$ cat src/rtl/ag32gbd_sram_arb.sv
// ---------------------------------------------------------------------------
// ag32gbd_sram_arb
//
// Arbiter and strobe sequencer for the cartridge's external save SRAM.
// Three requesters share the SRAM pins:
//   - the Game Boy cartridge bus (always wins, never preempted)
//   - the internal image writer (wr_* port)
//   - the internal readback/debug reader (rd_* port)
// The two internal requesters are served round-robin. Each internal access
// is a fixed strobe sequence of HOLD_CYCLES active cycles. Every access,
// cart or internal, is followed by TURN_CYCLES of bus turnaround with all
// strobes high and DQ released.
//
// Parameters:
//   ADDR_W       SRAM address width
//   HOLD_CYCLES  cycles nWE/nRD are held low for an internal access (>=1)
//   TURN_CYCLES  idle cycles after every access (>=1)
//
// Ports:
//   sys_clock, sys_reset       sole clock, asynchronous active-high reset
//   cart_sel                   cart SRAM window active (asynchronous input)
//   cart_wr/addr/wdata         cart access direction, address, write data
//   cart_rdata, cart_active    last byte read for cart, arbiter in CART
//   wr_req/addr/data, wr_ack   internal write request and completion pulse
//   rd_req/addr, rd_data/valid internal read request and result pulse
//   sram_a, sram_dq_o/oe/i     SRAM address and data bus
//   sram_ncs/nwe/nrd           active-low SRAM strobes
//
// Optional feature (macro AG32GBD_SRAM_ARB_STATS_EN):
//   adds output stall_cnt[15:0], a saturating count of cycles in which the
//   synchronized cart_sel is high while the arbiter is not in CART.
// ---------------------------------------------------------------------------
module ag32gbd_sram_arb #(
   parameter int ADDR_W      = 17,
   parameter int HOLD_CYCLES = 2,
   parameter int TURN_CYCLES = 1
) (
   input  logic              sys_clock,
   input  logic              sys_reset,
   input  logic              cart_sel,
   input  logic              cart_wr,
   input  logic [ADDR_W-1:0] cart_addr,
   input  logic [7:0]        cart_wdata,
   output logic [7:0]        cart_rdata,
   output logic              cart_active,
   input  logic              wr_req,
   input  logic [ADDR_W-1:0] wr_addr,
   input  logic [7:0]        wr_data,
   output logic              wr_ack,
   input  logic              rd_req,
   input  logic [ADDR_W-1:0] rd_addr,
   output logic [7:0]        rd_data,
   output logic              rd_valid,
   output logic [ADDR_W-1:0] sram_a,
   output logic [7:0]        sram_dq_o,
   output logic              sram_dq_oe,
   input  logic [7:0]        sram_dq_i,
   output logic              sram_ncs,
   output logic              sram_nwe,
`ifdef AG32GBD_SRAM_ARB_STATS_EN
   output logic              sram_nrd,
   output logic [15:0]       stall_cnt
`else
   output logic              sram_nrd
`endif
);

   typedef enum logic [2:0] {
      IDLE,
      CART,
      IWR,
      IRD,
      RECOVER
   } state_t;

   // One shared phase counter serves both the hold and the turnaround
   // phases, so it is sized for whichever of the two is longer.
   localparam int MAX_CYC = (HOLD_CYCLES > TURN_CYCLES) ? HOLD_CYCLES : TURN_CYCLES;
   localparam int CNT_W   = $clog2(MAX_CYC + 1);

   localparam logic [CNT_W-1:0] CNT_ONE   = CNT_W'(1);
   localparam logic [CNT_W-1:0] HOLD_LAST = CNT_W'(HOLD_CYCLES);
   localparam logic [CNT_W-1:0] TURN_LAST = CNT_W'(TURN_CYCLES);

   state_t           state;
   logic [CNT_W-1:0] phase_cnt;
   logic             favour_wr;
   logic             cart_sel_meta;
   logic             cart_sel_sync;

   // cart_sel comes from the Game Boy bus and is asynchronous to sys_clock.
   // Two flops bring it into this domain; only the second stage is ever
   // used for decisions. The cart address/data are not synchronized: the
   // cart holds them stable for the whole window, long after cart_sel has
   // passed through the synchronizer.
   always_ff @(posedge sys_clock or posedge sys_reset) begin
      if (sys_reset) begin
         cart_sel_meta <= 1'b0;
         cart_sel_sync <= 1'b0;
      end else begin
         cart_sel_meta <= cart_sel;
         cart_sel_sync <= cart_sel_meta;
      end
   end

   // Main arbiter/sequencer. Every pin-facing output is a register set here
   // on the transition into each phase, so the SRAM sees glitch-free strobes.
   //
   // phase_cnt holds the 1-based index of the cycle currently being shown on
   // the pins; it is loaded with 1 on the edge that enters a timed phase and
   // the phase ends on the edge where it equals the phase length.
   //
   // Grant priority in IDLE: synchronized cart first, then the internal
   // requester that was not granted last when both are pending. favour_wr
   // records which internal requester gets the next tie.
   //
   // The read data is captured on the edge that ends the last hold cycle,
   // which is also the edge that raises rd_valid, so rd_valid appears in the
   // cycle after the last hold cycle together with the fresh rd_data.
   //
   // The cart direction drives sram_nrd and sram_dq_oe from the same input
   // bit, so DQ is never driven while the SRAM output enable is active.
   always_ff @(posedge sys_clock or posedge sys_reset) begin
      if (sys_reset) begin
         state       <= IDLE;
         phase_cnt   <= '0;
         favour_wr   <= 1'b1;
         sram_a      <= '0;
         sram_dq_o   <= '0;
         sram_dq_oe  <= 1'b0;
         sram_ncs    <= 1'b1;
         sram_nwe    <= 1'b1;
         sram_nrd    <= 1'b1;
         cart_rdata  <= '0;
         cart_active <= 1'b0;
         rd_data     <= '0;
         wr_ack      <= 1'b0;
         rd_valid    <= 1'b0;
      end else begin
         case (state)
            IDLE: begin
               wr_ack   <= 1'b0;
               rd_valid <= 1'b0;
               if (cart_sel_sync) begin
                  state       <= CART;
                  cart_active <= 1'b1;
                  sram_a      <= cart_addr;
                  sram_dq_o   <= cart_wdata;
                  sram_ncs    <= 1'b0;
                  sram_nwe    <= ~cart_wr;
                  sram_nrd    <= cart_wr;
                  sram_dq_oe  <= cart_wr;
               end else if (wr_req && (!rd_req || favour_wr)) begin
                  state      <= IWR;
                  phase_cnt  <= CNT_ONE;
                  favour_wr  <= 1'b0;
                  sram_a     <= wr_addr;
                  sram_dq_o  <= wr_data;
                  sram_ncs   <= 1'b0;
                  sram_nwe   <= 1'b0;
                  sram_nrd   <= 1'b1;
                  sram_dq_oe <= 1'b1;
                  wr_ack     <= (HOLD_CYCLES == 1);
               end else if (rd_req) begin
                  state      <= IRD;
                  phase_cnt  <= CNT_ONE;
                  favour_wr  <= 1'b1;
                  sram_a     <= rd_addr;
                  sram_ncs   <= 1'b0;
                  sram_nwe   <= 1'b1;
                  sram_nrd   <= 1'b0;
                  sram_dq_oe <= 1'b0;
               end
            end

            CART: begin
               if (!cart_wr) begin
                  cart_rdata <= sram_dq_i;
               end
               if (!cart_sel_sync) begin
                  state       <= RECOVER;
                  phase_cnt   <= CNT_ONE;
                  cart_active <= 1'b0;
                  sram_ncs    <= 1'b1;
                  sram_nwe    <= 1'b1;
                  sram_nrd    <= 1'b1;
                  sram_dq_oe  <= 1'b0;
               end else begin
                  sram_a     <= cart_addr;
                  sram_dq_o  <= cart_wdata;
                  sram_ncs   <= 1'b0;
                  sram_nwe   <= ~cart_wr;
                  sram_nrd   <= cart_wr;
                  sram_dq_oe <= cart_wr;
               end
            end

            IWR: begin
               if (phase_cnt == HOLD_LAST) begin
                  state      <= RECOVER;
                  phase_cnt  <= CNT_ONE;
                  wr_ack     <= 1'b0;
                  sram_ncs   <= 1'b1;
                  sram_nwe   <= 1'b1;
                  sram_nrd   <= 1'b1;
                  sram_dq_oe <= 1'b0;
               end else begin
                  phase_cnt <= phase_cnt + CNT_ONE;
                  wr_ack    <= (phase_cnt + CNT_ONE == HOLD_LAST);
               end
            end

            IRD: begin
               if (phase_cnt == HOLD_LAST) begin
                  state      <= RECOVER;
                  phase_cnt  <= CNT_ONE;
                  rd_data    <= sram_dq_i;
                  rd_valid   <= 1'b1;
                  sram_ncs   <= 1'b1;
                  sram_nwe   <= 1'b1;
                  sram_nrd   <= 1'b1;
                  sram_dq_oe <= 1'b0;
               end else begin
                  phase_cnt <= phase_cnt + CNT_ONE;
               end
            end

            RECOVER: begin
               wr_ack   <= 1'b0;
               rd_valid <= 1'b0;
               if (phase_cnt == TURN_LAST) begin
                  state <= IDLE;
               end else begin
                  phase_cnt <= phase_cnt + CNT_ONE;
               end
            end

            default: begin
               state       <= IDLE;
               cart_active <= 1'b0;
               wr_ack      <= 1'b0;
               rd_valid    <= 1'b0;
               sram_ncs    <= 1'b1;
               sram_nwe    <= 1'b1;
               sram_nrd    <= 1'b1;
               sram_dq_oe  <= 1'b0;
            end
         endcase
      end
   end

`ifdef AG32GBD_SRAM_ARB_STATS_EN
   // Cart stall statistics: counts cycles in which the cart has (as seen
   // through the synchronizer) asked for the SRAM but does not yet own it.
   // The counter sticks at all-ones rather than wrapping so a long soak run
   // never reports a misleadingly small value.
   always_ff @(posedge sys_clock or posedge sys_reset) begin
      if (sys_reset) begin
         stall_cnt <= '0;
      end else if (cart_sel_sync && (state != CART) && (stall_cnt != 16'hFFFF)) begin
         stall_cnt <= stall_cnt + 16'd1;
      end
   end
`endif

endmodule

$ cat config.mk
export PLATFORM = ihp-sg13g2
export DESIGN_NAME = ag32gbd_sram_arb
export DESIGN_NICKNAME = d
export VERILOG_FILES = /design/src/rtl/ag32gbd_sram_arb.sv
export SDC_FILE = /design/constraint.sdc
export NUM_CORES = 1
export LEC_CHECK = 0
export ABC_AREA = 1
export ABC_CLOCK_PERIOD_IN_PS = 1700
export BUFFER_PORTS_ARGS = -buffer_cell sg13g2_buf_2
export CAP_MARGIN = 25
export CORE_MARGIN = 20
export CORE_UTILIZATION = 40
export DETAILED_ROUTE_END_ITERATION = 10
export HOLD_SLACK_MARGIN = 0.03
export PLACE_DENSITY_LB_ADDON = 0.05
export SYNTH_ARGS = -nofsm -noshare
export SYNTH_HDL_FRONTEND = slang
export SYNTH_SLANG_ARGS = --single-unit
$ cat constraint.sdc
create_clock -name sys_clock -period 1.7 [get_ports sys_clock]
set_input_delay 0.255 -clock sys_clock [delete_from_list [all_inputs] [get_ports sys_clock]]
set_output_delay 0.255 -clock sys_clock [all_outputs]
set_load 0.02 [all_outputs]
==> results of run 1 <==
placed cells by master, fill, tap and decap left out, types with 19 or more instances in the layout:
cell / synthesis / final
buf_2: 4 / 130
dfrbpq_1: 56 / 56
a21oi_1: 19 / 19
o21ai_1: 23 / 23
nand2b_1: 19 / 19
nand2_1: 102 / 102
nand3_1: 28 / 28
buf_1: 7 / 32
inv_1: 25 / 25
nor2_1: 54 / 54
cell type report:
| type | instances | area [um2] |
|---|---|---|
| Timing Repair Buffer | 162 | 1410 |
| Multi-Input combinational cell | 283 | 2350 |
| Clock buffer | 9 | 131 |
| Inverter | 26 | 143 |
| Sequential cell | 56 | 2740 |
| Fill cell | 837 | 6400 |
metal layers:
| metal | up-vias | share of wire (%) | routed length, um | GRT usage [%] |
|---|---|---|---|---|
| Metal3 | 19 | 44 | 5550 | 11.2 |
| Metal2 | 1242 | 56 | 7060 | 17.9 |
| Metal5 | - | 0 | 0 | 0 |
| Metal4 | 0 | 0.72 | 92 | 0 |
| Metal1 | 1555 | - | - | - |
where the power goes:
| part | internal, uW | total [uW] | switching (uW) |
|---|---|---|---|
| registers | 2610 | 2820 | 212 |
| logic | 755 | 1970 | 1210 |
| clock network | 195 | 472 | 276 |
registers in the layout (all words and copies together) (netlist names):
signal         cells
cart_active        1
cart_rdata         8
cart_sel_meta      1
cart_sel_sync      1
favour_wr          1
phase_cnt          2
rd_data            8
rd_valid           1
sram_a            17
sram_dq_o          8
sram_dq_oe         1
sram_ncs           1
sram_nrd           1
sram_nwe           1
state              3
wr_ack             1
worst max-delay path: cells and delay by family, from the launching register on:
family        cells  cell delay [ns]
buf+inv           2             0.37
flops             1             0.23
simple gates      6             0.54
cell usage after synthesis:
cell type,number,share of area [%]
buf_8,4,1.7
a21oi_1,19,3.2
inv_1,25,2.5
or2_1,1,0.17
nor2b_1,2,0.33
a21o_1,1,0.23
o21ai_1,23,3.8
buf_1,7,0.93
nor3_1,2,0.33
nand3_1,28,4.7
nor2_1,54,7.2
inv_2,1,0.13
nand2_1,102,14
buf_2,4,0.67
dfrbpq_1,56,50
nand2b_1,19,3.2
a22oi_1,2,0.40
nand4_1,1,0.20
buf_4,2,0.53
nand2_2,16,3.2
nor2_2,13,2.6
per-stage QoR:
step	total power [uW]	setup WS (ns)	instance area [um2]	util [%]
3_3_place_gp	4840	0.485	6640	50.4
4_1_cts	5330	0.416	6770	51.4
5_1_grt	5610	0.280	6770	51.4
2_1_floorplan	4160	0.256	5440	-
3_5_place_dp	4860	0.420	6640	50.4
6_report	5260	0.435	6770	51.4
logic make-up (layout without fill, tap and decap cells):
| logic type | Yosys count | in the layout | share of synthesized area (%) |
|---|---|---|---|
| flip-flops | 56 | 56 | 50.4 |
| AO/OA/AOI/OAI | 45 | 45 | 7.63 |
| AND/OR/NAND/NOR | 238 | 238 | 35.5 |
| buffers and inverters | 43 | 197 | 6.50 |
worst max path at each step:
stage | end | slack (ns) | depth (start not counted)
final | sram_dq_o[2] | 0.44 | 8
after global routing | sram_dq_o[0] | 0.28 | 8
after CTS | sram_dq_o[2] | 0.42 | 8
after floorplan | cart_active | 0.26 | 1
after global placement | sram_dq_o[6] | 0.49 | 8
after detailed placement | sram_dq_o[2] | 0.42 | 8
==> results.yml, run 1 <==
route:
  vias: 2816
  avgRoutedWirePerCell_um: 23.7
  firstDrtPassIters: 4
  drc: 0
  final_antenna_net_count: 0
  wl_mm: 12.7
  drtIter0Drc: 106
  routed_via_density: 5.25
power_and_ir_drop:
  power_density_nw_per_um2: 776
  ir_drop_mv: 6.56
  p_leak_uw: 0.426
die:
  fp.coreArea_um2: 13200
  start_util_pct: 41.3
  num_io_pins: 129
  die_height_um: 157
  tapCellCount: 0
  die-area_um2: 24500
  rows: 30
  chipWidth_um: 157
placement:
  dp_hpwl_mm: 10.5
  placed_cells: 527
  place_congestion: 0.567
  port_buffers: 128
flow_run:
  drv_cap: 0
cts:
  ctsResizeCount: 0
  numCtsBuffers: 9
  hold_buffers: 0
  clock_sinks: 56
  cts_tree: "done"
  root_buffer: "buf_4"
  clk_pin_slew_ns: 0.05
  cts_max_path_buffers: 2
  htree_levels: 3
  cts_setup_buffers: 0
  insertion_delay_ns: 0.24
status:
  status: "completed"
worst_setup_path:
  r2r-end: "sram_dq_o[2]"
  cp_max_fo: 8
  critPathRequiredTime_ns: 1.82
  rr_startpoint: "state[2]"
  cp_common_cell: "nand2_1"
  crit_type: "flip-flop to flip-flop"
  endpoint_kind: "flip-flop"
  cp-startpoint: "state[2]"
  r2r_setup_slack_ns: 0.44
  critical-path-max-stage-delay_ns: 0.23
  cp_cell_sequence: "nor2_2 > nand2_1 > nand2_1 > buf_1 > buf_1 > nand2b_1 > nand3_1 > nand2_1"
  critical_path_arrival_ns: 1.39
  r2r.worst_path.cells: 8
  startpoint_type: "flip-flop"
  crit_slowest_cell: "dfrbpq_1"
hold_path:
  holdPathStages: 1
  hold_start: "cart_sel"
  hold_class: "input port to flip-flop"
  hold_end: "cart_sel_meta"
sta:
  post-route-min-period_ns: 1.26
  rsz0062_at_grt: "no"
  drv_fanout: 0
  fin_skew_ns: 0.00870
  min_period_over_period_pct: 74.4
  drv_slew: 0
  setup_tns_ns: 0
  slew_headroom_pct: 84.7
  fmax_mhz: 791
  hold_violations: 0
  tightest_slew_ns: 0.383
  setup_viol: 0
  timing.hold.ws_ns: 0.110
global_route:
  grt_pass1_wl_mm: 19.1
  overflow: 0
  grt_pass1_vias: 2977
  grt_max_degree: 9
  grt_antenna_before_repair: 0
  gr-usage-all-layers_pct: 7.07
synthesis:
  synth.ff_latch_count: 56
  synth_cell_type_count: 21
  ys_seq_area_share_pct: 50.4
  synthesis.nets: 463
  postSynthAreaPerCell_um2: 14.2
  postSynthCellCount: 382
  ys_warn_count: 1
  syn_area_um2: 5440
finish:
  final_nets: 619
  area_growth_pct: 24.5
  drive_above_1_share_pct: 31.5
  antenna_cells: 0
  final_cells: 536
No activity file was read; power rests on OpenSTA's default activity.
==> run 2: changes to the inputs <==
--- a/config.mk
+++ b/config.mk
@@ -6,7 +6,7 @@
 export NUM_CORES = 1
 export LEC_CHECK = 0
 export ABC_AREA = 1
-export ABC_CLOCK_PERIOD_IN_PS = 1700
+export ABC_CLOCK_PERIOD_IN_PS = 1300
 export BUFFER_PORTS_ARGS = -buffer_cell sg13g2_buf_2
 export CAP_MARGIN = 25
 export CORE_MARGIN = 20
==> constraint.sdc (replaced) <==
create_clock -name sys_clock -period 1.3 [get_ports sys_clock]
set_input_delay 0.195 -clock sys_clock [delete_from_list [all_inputs] [get_ports sys_clock]]
set_output_delay 0.195 -clock sys_clock [all_outputs]
set_load 0.02 [all_outputs]
==> results.yml, run 2 (same netlist as run 1, synthesis figures left out) <==
worst_setup_path:
  cp_common_cell: "nand2_1"
  rr_startpoint: "state[2]"
  r2r_setup_slack_ns: 0.16
  endpoint_kind: "flip-flop"
  startpoint_type: "flip-flop"
  critical_path_arrival_ns: 1.26
  critical-path-max-stage-delay_ns: 0.23
  r2r-end: "sram_a[8]"
  crit_slowest_cell: "dfrbpq_1"
  cp_cell_sequence: "nor2_2 > nand2_1 > nand2_1 > buf_2 > buf_1 > nand2_1 > nand2_1 > nor2_1 > nor2_1"
  critPathRequiredTime_ns: 1.41
  cp_max_fo: 8
  r2r.worst_path.cells: 9
  crit_type: "flip-flop to flip-flop"
power_and_ir_drop:
  power.share.clock_pct: 8.8
  ir_drop_mv: 24.3
  power.internal_uw: 4700
  power_density_nw_per_um2: 1010
  pwr-share-comb_pct: 38.2
  p_leak_uw: 0.423
  switchingPower_uw: 2260
  swShare_pct: 32.4
  seqPwrFrac_pct: 53.0
sta:
  hold_violations: 0
  post-route-min-period_ns: 1.14
  tightest_slew_ns: 0.238
  slew_headroom_pct: 90.5
  drv_slew: 0
  min_period_over_period_pct: 88.0
  rsz0062_at_grt: "no"
  setup_tns_ns: 0
  fmax_mhz: 874
  worst_slack_ns: 0.156
  drv_fanout: 0
  setup_viol: 0
  fin_skew_ns: 0.00555
flow_run:
  drv_cap: 0
placement:
  port_buffers: 128
  placed_cells: 531
  pre_cts_slack_ns: 0.128
  dpl_cell_area_um2: 6690
  dp_hpwl_mm: 10.6
  place_congestion: 0.574
route:
  wl_metal4_um: 251
  wl_metal3_mm: 5.63
  wl_metal2_mm: 7.00
  wl_mm: 12.9
  firstDrtPassIters: 4
  drc: 0
  routed_via_density: 5.24
  vias: 2849
  final_antenna_net_count: 0
  drtIter0Drc: 124
  avgRoutedWirePerCell_um: 23.7
hold_path:
  hold_class: "input port to flip-flop"
  holdPathStages: 3
  hold_end: "cart_rdata[6]"
  hold_start: "sram_dq_i[6]"
die:
  start_util_pct: 41.3
  rows: 30
  chipWidth_um: 157
  die-area_um2: 24500
  num_io_pins: 129
  fp.coreArea_um2: 13200
  tapCellCount: 0
  die_height_um: 157
finish:
  drive_above_1_share_pct: 32.5
  finish.instance_area_um2: 6860
  area_growth_pct: 26.1
  top_register: "sram_a"
  final_nets: 627
  final_common_cell: "buf_2"
  largest_register_ffs: 17
  antenna_cells: 0
  final_cells: 544
  final_cell_mix: "buf_2 (136), nand2_1 (102), dfrbpq_1 (56), nor2_1 (54), buf_1 (32)"
cts:
  htree_levels: 3
  root_buffer: "buf_4"
  cts_max_path_buffers: 2
  clk_pin_slew_ns: 0.05
  clock_sinks: 56
  numCtsBuffers: 9
  insertion_delay_ns: 0.23
  cts_tree: "done"
global_route:
  grt_max_degree: 9
  overflow: 0
  grt_antenna_before_repair: 0
  grt_pass1_vias: 3010
  grt_pass1_wl_mm: 19.3
  gr-usage-all-layers_pct: 7.16
status:
  status: "completed"
==> run 2: cell types whose count changed in the layout (fill, tap and decap cells not counted), sizes merged <==
| cell | change |
|---|---|
| dlygate4sd3 | +1 |
| buf | +7 |
==> run 2: how the worst max path moves through the flow <==
stage	start	endpoint	slack, ns	cells past startpoint
5_1_grt	state[2]	sram_dq_o[7]	0.03	8
3_5_place_dp	state[2]	sram_a[4]	0.13	8
3_3_place_gp	rd_req	sram_a[0]	0.16	9
2_1_floorplan	state[2]	sram_a[6]	0.32	7
6_report	state[2]	sram_a[8]	0.16	9
4_1_cts	state[2]	sram_a[4]	0.10	8
==> run 2: per-stage QoR <==
step	hold slack [ns]	util (%)	power, uW
after floorplan	0.184	-	5430
after CTS	0.0320	51.8	7010
after global routing	0.127	52.1	7420
after global placement	0.186	50.8	6350
final	0.148	52.1	6950
after detailed placement	0.184	50.8	6390
==> run 2: final cells by class <==
cell class                      instances  area, um2
Fill cell                             829       6310
Timing Repair Buffer                  170       1500
Inverter                               26        145
Multi-Input combinational cell        283       2350
Clock buffer                            9        131
Sequential cell                        56       2740
==> run 2: critical path: cells and delay by family (launching register included) <==
family	cells	cell delay, ns
AND/OR/NAND/NOR	7	0.52
buffers and inverters	2	0.29
flip-flops	1	0.23
==> run 2: power groups by stage <==
stage | Clock, uW | Combinational (uW) | Sequential (uW)
finish | 614 | 2660 | 3690
global route | 697 | 2980 | 3750
CTS | 644 | 2670 | 3700
detailed placement | 0 | 2680 | 3720
global placement | 0 | 2630 | 3720
floorplan | 0 | 1400 | 4030
==> run 2: what timing repair did <==
action / 4_1_cts / 5_1_grt
hold buffers: 0 / 1
endpoints found under the hold margin: 0 / 1
gates resized for setup: 0 / 0
setup buffers: 0 / 3
endpoints found under the setup margin: 0 / 2
==> run 2: per-layer routing <==
layer / global-route usage, % / vias to the layer above / share of wire [%]
Metal4: 0 / 0 / 1.9
Metal1: - / 1568 / -
Metal5: 0 / - / 0
Metal3: 11.5 / 43 / 44
Metal2: 17.9 / 1238 / 54
